==> src/rtl/ring_freq_meter.sv <==
// Gated BCD frequency counter for the ring-oscillator output, feeding the 4-digit display.
// Optional build macro FREQ_METER_SAT_EN: saturate at 9999 and report it on ovf.
`timescale 1ns/1ps

module ring_freq_meter #(
    parameter int GATE_SHORT = 50000,
    parameter int GATE_LONG  = 50000000,
    parameter int GW         = 26
) (
    input  logic        fpga_clk1,
    input  logic        rst_n,
    input  logic        Mode,
    input  logic        Stress,
    input  logic        ring_out,
    output logic [15:0] bcd,
    output logic        valid,
    output logic        busy
`ifdef FREQ_METER_SAT_EN
    ,
    output logic        ovf
`endif
);

    localparam logic [1:0] ST_IDLE  = 2'd0;
    localparam logic [1:0] ST_ARM   = 2'd1;
    localparam logic [1:0] ST_GATE  = 2'd2;
    localparam logic [1:0] ST_LATCH = 2'd3;

    localparam logic [GW-1:0] LP_SHORT_LAST = GW'(GATE_SHORT - 1);
    localparam logic [GW-1:0] LP_LONG_LAST  = GW'(GATE_LONG - 1);

    logic          r_s1;
    logic          r_s2;
    logic          r_s3;
    logic          w_rise;

    logic [1:0]    r_state;
    logic [1:0]    w_state_nxt;
    logic [GW-1:0] r_gate;
    logic          w_gate_done;
    logic          w_count;

    logic [15:0]   r_work;
    logic [15:0]   w_work_inc;
    logic [15:0]   r_bcd;
    logic          r_valid;
    logic          r_busy;

    // Two flops bring ring_out into fpga_clk1; the third only remembers the previous level.
    // NOTE: sequential state uses <= so every flop samples pre-edge values regardless of block order.
    always_ff @(posedge fpga_clk1 or negedge rst_n) begin
        if (!rst_n) begin
            r_s1 <= 1'b0;
            r_s2 <= 1'b0;
            r_s3 <= 1'b0;
        end else begin
            r_s1 <= ring_out;
            r_s2 <= r_s1;
            r_s3 <= r_s2;
        end
    end

    assign w_rise      = r_s2 & ~r_s3;
    assign w_gate_done = (r_gate == '0);
    assign w_count     = (r_state == ST_GATE) & w_rise;

    // NOTE: default assignment first so no path through the case can infer a latch.
    always_comb begin
        w_state_nxt = r_state;
        case (r_state)
            ST_IDLE: begin
                if (Stress) begin
                    w_state_nxt = ST_ARM;
                end
            end
            ST_ARM: begin
                w_state_nxt = Stress ? ST_GATE : ST_IDLE;
            end
            ST_GATE: begin
                if (!Stress) begin
                    w_state_nxt = ST_IDLE;
                end else if (w_gate_done) begin
                    w_state_nxt = ST_LATCH;
                end
            end
            ST_LATCH: begin
                w_state_nxt = Stress ? ST_ARM : ST_IDLE;
            end
            default: begin
                w_state_nxt = ST_IDLE;
            end
        endcase
    end

    always_ff @(posedge fpga_clk1 or negedge rst_n) begin
        if (!rst_n) begin
            r_state <= ST_IDLE;
            r_busy  <= 1'b0;
        end else begin
            r_state <= w_state_nxt;
            r_busy  <= (w_state_nxt != ST_IDLE);
        end
    end

    // Mode is only looked at here, so a change mid-window waits for the next ARM.
    always_ff @(posedge fpga_clk1 or negedge rst_n) begin
        if (!rst_n) begin
            r_gate <= '0;
        end else if (r_state == ST_ARM) begin
            r_gate <= Mode ? LP_LONG_LAST : LP_SHORT_LAST;
        end else if ((r_state == ST_GATE) && !w_gate_done) begin
            r_gate <= r_gate - GW'(1);
        end
    end

    // Ripple BCD increment: each digit rolls 9->0 and passes the carry upward.
    always_comb begin
        logic v_carry;
        w_work_inc = r_work;
        v_carry    = 1'b1;
        for (int d = 0; d < 4; d++) begin
            if (v_carry) begin
                if (r_work[4*d +: 4] == 4'd9) begin
                    w_work_inc[4*d +: 4] = 4'd0;
                end else begin
                    w_work_inc[4*d +: 4] = r_work[4*d +: 4] + 4'd1;
                    v_carry              = 1'b0;
                end
            end
        end
    end

`ifdef FREQ_METER_SAT_EN
    logic r_sat;
    logic r_ovf;
    logic w_work_full;

    assign w_work_full = (r_work == 16'h9999);

    always_ff @(posedge fpga_clk1 or negedge rst_n) begin
        if (!rst_n) begin
            r_work <= 16'h0000;
            r_sat  <= 1'b0;
        end else if (r_state == ST_ARM) begin
            r_work <= 16'h0000;
            r_sat  <= 1'b0;
        end else if (w_count) begin
            if (w_work_full) begin
                r_sat  <= 1'b1;
            end else begin
                r_work <= w_work_inc;
            end
        end
    end

    always_ff @(posedge fpga_clk1 or negedge rst_n) begin
        if (!rst_n) begin
            r_ovf <= 1'b0;
        end else if (r_state == ST_LATCH) begin
            r_ovf <= r_sat;
        end
    end

    assign ovf = r_ovf;
`else
    always_ff @(posedge fpga_clk1 or negedge rst_n) begin
        if (!rst_n) begin
            r_work <= 16'h0000;
        end else if (r_state == ST_ARM) begin
            r_work <= 16'h0000;
        end else if (w_count) begin
            r_work <= w_work_inc;
        end
    end
`endif

    // An aborted window never reaches LATCH, so bcd keeps the last good result.
    always_ff @(posedge fpga_clk1 or negedge rst_n) begin
        if (!rst_n) begin
            r_bcd   <= 16'h0000;
            r_valid <= 1'b0;
        end else begin
            r_valid <= (r_state == ST_LATCH);
            if (r_state == ST_LATCH) begin
                r_bcd <= r_work;
            end
        end
    end

    assign bcd   = r_bcd;
    assign valid = r_valid;
    assign busy  = r_busy;

endmodule
==> config.mk <==
export PLATFORM = asap7
export DESIGN_NAME = ring_freq_meter
export DESIGN_NICKNAME = d
export VERILOG_FILES = /design/src/rtl/ring_freq_meter.sv
export SDC_FILE = /design/constraint.sdc
export NUM_CORES = 1
export LEC_CHECK = 0
export ABC_AREA = 1
export BUFFER_PORTS_ARGS = -buffer_cell BUFx4_ASAP7_75t_R
export CAP_MARGIN = 0
export CORE_MARGIN = 0.5
export CORE_UTILIZATION = 55
export CORNER = BC
export DETAILED_ROUTE_END_ITERATION = 10
export HOLD_SLACK_MARGIN = 5.0
export PLACE_DENSITY = 0.75
export SLEW_MARGIN = 5
export SYNTH_ARGS = -nofsm -noshare
export SYNTH_HDL_FRONTEND = slang
export SYNTH_SLANG_ARGS = --single-unit
==> constraint.sdc <==
# times in ps, capacitances in fF
create_clock -name fpga_clk1 -period 260 [get_ports fpga_clk1]
set_input_delay 39 -clock fpga_clk1 [delete_from_list [all_inputs] [get_ports fpga_clk1]]
set_output_delay 39 -clock fpga_clk1 [all_outputs]
set_load 10 [all_outputs]
After elaboration in Yosys (flattened, before gate mapping)
Index checks and enable logic that the tools add are counted.
Widths: inputs -> output; s select.
{ "word_totals": {"rom_bits": 0, "out_inout_bits": 18, "ff_bits": 65, "ram_bits": 0, "latch_bits": 0, "mem_count": 0} }
{ "classes": {"mux": 23, "n_lt_le_gt_ge": 0, "shift": 0, "n_mul": 0, "n_eq_ne": 7, "n_reduce_logical": 13, "bitwise_logic": 3, "n_addsub": 5, "div_mod_pow": 0} }
{ "op_table": {"columns": ["operator", "n"], "rows": [
  ["$mux 26", 3],
  ["$mux 16", 2],
  ["$mux 4", 7],
  ["$logic_not 26->1", 1],
  ["$sub 26x1->26 const B", 1],
  ["$add 4x1->4 const B", 4],
  ["$eq 4x4->1 const B", 4],
  ["$reduce_bool 2->1", 6],
  ["$mux 2", 4],
  ["$pmux 2 s4", 1],
  ["$mux 1", 6],
  ["$reduce_and 2->1", 3],
  ["$eq 2x2->1 const B", 2],
  ["$and 1x1->1", 2],
  ["$eq 2x1->1 const B", 1],
  ["$logic_not 2->1", 1],
  ["$logic_and 1x1->1", 1],
  ["$logic_not 1->1", 1],
  ["$not 1->1", 1]
]} }

Depth between registers and ports, before layout
Gate-level depths: netlist of run 1.
{ "depth": {"ltp_word": 7, "depth_mapped": 10, "mapped_depth_nobuf": 9} }

Worst setup path before layout of run 1
No wires, ideal clock.
{ "synth_path": {"path_kind": "register -> register", "startpoint": "register r_gate[0]", "endpoint": "register r_gate[8]", "setup_ps": 14.9, "path_buffers": 1, "arrival_time_ps": 216.2, "path_slack_ps": 29.0, "stages_incl_launch_ff": 11, "path_cell_list": "DFFASRHQNx1 -> NAND2x2 -> NOR2x2 -> NAND2x2 -> NOR2x2 -> AOI21x1 -> NOR2x2 -> BUFx6f -> NOR2x2 -> NAND2x2 -> NAND2x2"} }
{ "synth_via": {"elab_chain_cells": 4, "word_cells_on_any_way": 7, "classes_between": "1 x add/sub; 2 x mux; 4 x reduce/logical"} }
{ "synth_rtl": {"columns": ["element", "line", "source"], "rows": [
  ["start, declared", "39", "logic [GW-1:0] r_gate;"],
  ["start signal, assigned", "110", "r_gate <= Mode ? LP_LONG_LAST : LP_SHORT_LAST;"],
  ["start signal, assigned", "112", "r_gate <= r_gate - GW'(1);"],
  ["parallel branches: the longest is 4 deep, another holds $sub 26x1->26", null, null]
]} }
Parallel ways; which one is timed is not known. The select of a mux whose other input is x is not followed.
A chain may end at the register's enable or synchronous reset.

Final worst setup path of run 1
{ "layout_path": {"startpoint": "register r_gate[0]", "endpoint": "register r_gate[9]"} }
The elaborated chain is that of the path after synthesis.

==> impl_metrics.py, run 1 <==
metrics = {
    "sta": {
        "hold_viol": 0,
        "slew_viol_final": 0,
        "fin_skew_ps": 4.85,
        "period_needed_ps": 248,
        "fin_setup_tns_ps": 0,
        "tightest_slew_ps": 123,
        "fin_crit_sh_pct": 95.5,
        "max_freq_mhz": 4030,
        "setup_violations": 0,
        "relSlewSlack_pct": 61.4,
        "grt_setup_unrepaired": "no",
    },
    "clocking": {
        "clock_latency_ps": 46,
        "cts_buffers": 9,
        "cts_tree": "built",
        "cts-root-buf": "BUFx2",
        "cts.clk_slew.worst_paths_ps": 23,
        "cts_setup_buffers": 0,
        "cts_max_path_buffers": 2,
        "clock-sinks": 65,
        "htreeDepth": 3,
    },
    "final_layout": {
        "fillers": 535,
        "layout.nets": 494,
        "area_growth_pct": 16.1,
        "n_antenna_cell": 0,
        "final_util_pct": 65.8,
        "layout_common_cells": "DFFASRHQNx1 (65), TIEHIx1 (65), INVx1 (62)",
        "post_route_cells_drive_above_1_share_pct": 21.7,
    },
    "logic_synthesis": {
        "ys_seq_area_share_pct": 45.6,
        "synth_cell_types": 28,
        "syn_inst": 392,
        "synth_seq_cells": 65,
        "synth_top_area_share_pct": 45.6,
        "syn_area_per_cell_um2": 0.138,
        "yosysTopAreaCell": "DFFASRHQNx1",
        "synth.area.top_cells": "DFFASRHQNx1 (46%), NAND2x1 (7.6%), NOR2x1 (6.6%)",
        "netlist_area_um2": 54.1,
        "ys_warn_count": 1,
    },
    "floorplanning": {
        "pin_count": 23,
        "core_um2": 95.5,
        "initial_core_util_pct": 56.6,
        "fp-row-count": 36,
        "die_w_um": 10.9,
        "die_area_um2": 119,
        "die_h_um": 10.9,
    },
    "worst_hold_path": {
        "worstHoldPathType": "in2async",
    },
    "routing": {
        "m2Wirelength_um": 301,
        "post-route-drc-count": 0,
        "wl_um": 821,
        "routed-via-count": 3455,
        "dr_wl_m4_um": 59,
        "ant_nets": 0,
        "vias_per_cell": 6.10,
        "dr_wl_m3_um": 443,
        "wire_per_inst_um": 1.45,
        "drt_iter0_drc": 109,
        "dr.pass1.iters": 2,
    },
    "run_status": {
        "status": "finished, final reports clean",
    },
    "critical_path": {
        "startpoint": "r_gate[0]",
        "ff2ff_path_depth": 9,
        "r2r-start": "r_gate[0]",
        "critical_path_required_ps": 291,
        "cp.arrival_ps": 280,
        "start_kind": "register",
        "cp_max_fo": 14,
        "path_buf_inv": 1,
        "path_delay_family": "simple AND/OR/NAND/NOR gates",
        "worst-path-stages": 9,
        "r2r_setup_slack_ps": 12,
        "reg2reg_to": "r_gate[9]",
        "cp-endpoint": "r_gate[9]",
        "worstSetupEndpointType": "register",
        "cpMostUsedCell": "NOR2x2",
        "crit_path_max_incr_delay_ps": 57,
        "cpMaxStageDelayCell": "DFFASRHQNx1",
        "worstPathCellList": "NAND2x2 > NOR2x2 > NAND2x2 > NOR2x2 > AOI21x1 > NOR2x2 > INVx2 > NAND2x1 > OAI21x1",
        "path_class": "reg2reg",
    },
    "flow_run": {
        "maxCapViolations": 0,
    },
    "power": {
        "p_total_mw": 1.47,
        "leakage_nw": 30.4,
        "irDropWorstVdd_mv": 9.80,
        "power.density_nw_per_um2": 23400,
    },
    "global_routing": {
        "track_usage_pct": 8.99,
        "grt_pass1_wl_um": 1400,
        "grt-ovfl-total": 0,
        "grt_pass1_vias": 3253,
        "grt_max_degree": 66,
    },
    "place": {
        "hpwl_um": 598,
        "gp_congestion": 0.488,
        "numPortBuffers": 22,
    },
}
==> Yosys cell counts (all sizes together) <==
cell and instances:
AOI211 1, AND4 2, AOI21 11, AO32 2
AO22 1, AND3 15, OA21 16, OR2 2
OAI22 5, INV 65, AND2 15, TIEHI 1
NAND3 8, AO21 38, XNOR2 4, OA211 1
BUF 11, NOR2 47, NAND2 52, XOR2 6
OR4 3, DFFASRHQN 65, OAI21 21
==> repair_timing <==
item / CTS / global route
endpoints found under the hold margin: 2 / 1
setup endpoints to repair: 0 / 1
hold buffers: 3 / 1
gates resized for setup: 0 / 1
==> worst reg2reg max path: stages (launching register included) <==
cell and delay (ps):
DFFASRHQNx1 57, NAND2x2 22, NOR2x2 20, NAND2x2 22
NOR2x2 13, AOI21x1 21, NOR2x2 22, INVx2 35
NAND2x1 15, OAI21x1 7
==> state kept, by name, summed over array words and instances, names as in the netlist <==
| signal | cells |
|---|---|
| r_gate | 26 |
| bcd | 16 |
| r_work | 16 |
| r_state | 2 |
| busy | 1 |
| r_s1 | 1 |
| r_s2 | 1 |
| r_s3 | 1 |
| valid | 1 |
==> metal layers <==
| metal | GRT usage [%] | share of wire (%) |
|---|---|---|
| M7 | 0 | 0 |
| M6 | 0 | 0 |
| M5 | 2.95 | 1.9 |
| M3 | 19.0 | 54 |
| M4 | 2.31 | 7.2 |
| M2 | 19.7 | 37 |
==> stage by stage <==
stage | setup slack, ps | hold WS (ps) | cell area [um2] | instances
2_1_floorplan | 29.0 | 22.1 | 56.9 | 456
3_3_place_gp | 18.6 | 30.9 | 60.9 | 546
3_5_place_dp | 14.0 | 31.6 | 60.9 | 546
4_1_cts | 9.72 | 5.20 | 62.7 | 565
5_1_grt | 2.97 | 12.4 | 62.8 | 566
6_report | 11.6 | 11.1 | 62.8 | 566
==> worst min path at each step <==
stage / from / endpoint / slack, ps
final: rst_n / r_gate[1] / 11
after CTS: Stress / busy / 5
after global placement: r_s1 / r_s2 / 31
after global routing: rst_n / r_gate[3] / 12
after floorplan: rst_n / bcd[0] / 22
after detailed placement: r_s1 / r_s2 / 32
==> power breakdown <==
group          internal, mW  switching [mW]
Combinational         0.261           0.385
Sequential            0.444           0.113
Clock                 0.127           0.139
Total                 0.832           0.637
==> area by class of cell <==
class                   instances  area (um2)  area share, %
well taps                      72        2.10           3.34
multi-input cells             250        25.6           40.7
flip-flops and latches         65        24.6           39.2
clock inverters                 3       0.248          0.395
inverters                      65        2.89           4.60
clock buffers                  13        1.37           2.18
tie cells                      65        2.84           4.53
repair buffers                 33        3.15           5.01
==> logic make-up after synthesis <==
group	synth area share, %
AND/OR/NAND/NOR	25.7
AO/OA/AOI/OAI	18.6
buffers and inverters	7.09
flip-flops	45.6
XOR/XNOR	2.96
other	0.0809
No activity file was read; power rests on OpenSTA's default activity.
==> run 2: changes to the inputs <==
- CORE_MARGIN: 0.5 -> 2
- REMOVE_ABC_BUFFERS: default -> 1
==> impl_metrics.py, run 2 (synthesis results as in run 1) <==
metrics = {
    "sta": {
        "relSlewSlack_pct": 58.1,
        "max_freq_mhz": 4060,
        "period_needed_ps": 246,
        "grt_setup_unrepaired": "no",
        "fin_ws_ps": 14.0,
        "slew_viol_final": 0,
        "hold_viol": 0,
        "fin_crit_sh_pct": 94.6,
        "setup_violations": 0,
        "tightest_slew_ps": 134,
        "fin_skew_ps": 4.19,
    },
    "final_layout": {
        "multi_input_area_um2": 25.6,
        "fillers": 498,
        "fin_area_um2": 63.0,
        "area_growth_pct": 16.4,
        "seq_area_um2": 24.6,
        "n_antenna_cell": 0,
        "largest_reg_flops": 26,
        "layout_common_cells": "DFFASRHQNx1 (65), TIEHIx1 (65), INVx1 (63)",
        "layout.nets": 494,
        "post_route_cells_drive_above_1_share_pct": 21.3,
        "stdcell_count": 565,
        "top_register": "r_gate",
    },
    "floorplanning": {
        "die_h_um": 13.9,
        "initial_core_util_pct": 56.6,
        "core_um2": 95.5,
        "fp-row-count": 36,
        "die_area_um2": 194,
        "die_w_um": 13.9,
        "pin_count": 23,
    },
    "critical_path": {
        "cpMaxStageDelayCell": "DFFASRHQNx1",
        "r2r_setup_slack_ps": 14,
        "path_buf_inv": 1,
        "path_class": "reg2reg",
        "path_delay_family": "simple AND/OR/NAND/NOR gates",
        "worstPathCellList": "NAND2x2 > NOR2x2 > NAND2x2 > NOR2x2 > AOI21x1 > NOR2x2 > BUFx3 > NOR2x2 > NAND2x2 > NAND2x2",
        "start_kind": "register",
        "r2r-start": "r_gate[0]",
        "worstSetupEndpointType": "register",
        "cp.arrival_ps": 279,
        "ff2ff_path_depth": 10,
        "critical_path_required_ps": 293,
        "reg2reg_to": "r_gate[8]",
        "crit_path_max_incr_delay_ps": 56,
        "cp_max_fo": 10,
    },
    "global_routing": {
        "track_usage_pct": 5.90,
        "grt_max_degree": 66,
        "grt_pass1_vias": 3281,
        "grt_pass1_wl_um": 1550,
        "grt-ovfl-total": 0,
    },
    "routing": {
        "wl_um": 897,
        "vias_per_cell": 6.19,
        "dr.pass1.iters": 4,
        "drt_iter0_drc": 80,
        "wire_per_inst_um": 1.59,
        "routed-via-count": 3499,
        "ant_nets": 0,
        "post-route-drc-count": 0,
    },
    "clocking": {
        "cts-root-buf": "BUFx2",
        "clock_latency_ps": 46,
        "cts_buffers": 9,
        "cts_resized": 0,
        "cts_tree": "built",
        "clock-sinks": 65,
        "cts.clk_slew.worst_paths_ps": 26,
        "htreeDepth": 3,
        "cts_max_path_buffers": 2,
    },
    "worst_hold_path": {
        "worstHoldPathType": "in2async",
    },
    "place": {
        "placed_cell_area_um2": 60.9,
        "numPortBuffers": 22,
        "place_ws_ps": 19.3,
        "hpwl_um": 652,
        "dp_cells": 546,
        "gp_congestion": 0.514,
    },
    "power": {
        "leakage_nw": 30.6,
        "irDropWorstVdd_mv": 8.61,
        "power.density_nw_per_um2": 24000,
    },
    "run_status": {
        "status": "finished, final reports clean",
    },
    "flow_run": {
        "maxCapViolations": 0,
    },
}
[run 2: changes by cell type in the layout (fill, tap and decap cells not counted)]
cell	before	now
INVx1	62	63
BUFx12	2	4
INVx2	3	2
INVx3	2	0
INVx4	0	1
BUFx8	1	0
BUFx2	14	13
[run 2: through the flow]
stage | util, % | total power, mW | setup TNS (ps) | hold WS, ps
after CTS | 65.8 | 1.52 | 0 | 5.61
final | 65.9 | 1.51 | 0 | 8.53
after floorplan | - | 1.11 | -585 | 22.1
after global placement | 63.7 | 1.21 | 0 | 31.8
after detailed placement | 63.7 | 1.22 | 0 | 31.5
after global routing | 65.9 | 1.57 | 0 | 6.15
[run 2: worst max path at each step]
stage,from,to,slack (ps),depth (start not counted)
5_1_grt,r_gate[0],r_gate[8],4,10
3_5_place_dp,r_gate[0],r_gate[8],19,10
2_1_floorplan,r_state[1],r_work[12],-49,8
6_report,r_gate[0],r_gate[8],14,10
4_1_cts,r_gate[0],r_gate[8],15,10
3_3_place_gp,r_gate[0],r_gate[8],25,10
[run 2: worst reg2reg max path: cells and delay by family, from the launching register on]
family          cells  stage delay [ps]
compound gates      1               28
simple gates        8              125
buf+inv             1               24
flops               1               56
[run 2: metal layers]
layer  part of all wire (%)  wire [um]  GRT usage [%]
M2                       40        355           13.6
M3                       52        467           12.1
M4                      6.5         58           1.85
M5                      1.7         15           1.12
M6                        0          0              0
M7                        0          0              0
[run 2: area by class of cell]
type	count	area share, %
Multi-Input combinational cell	250	40.6
Sequential cell	65	39.1
Timing Repair Buffer	33	5.00
Clock buffer	13	2.52
Tie cell	65	4.52
Tap cell	72	3.33
Inverter	65	4.56
Clock inverter	2	0.301
[run 2: timing repair]
action,4_1_cts,5_1_grt
setup endpoints to repair,0,0
setup buffers,0,0
hold buffers,2,2
hold endpoints to repair,2,2
[run 2: report_power, final]
group	internal [mW]	switching, mW	total [mW]
combinational	0.261	0.391	0.653
clock	0.155	0.144	0.299
sequential	0.444	0.115	0.559
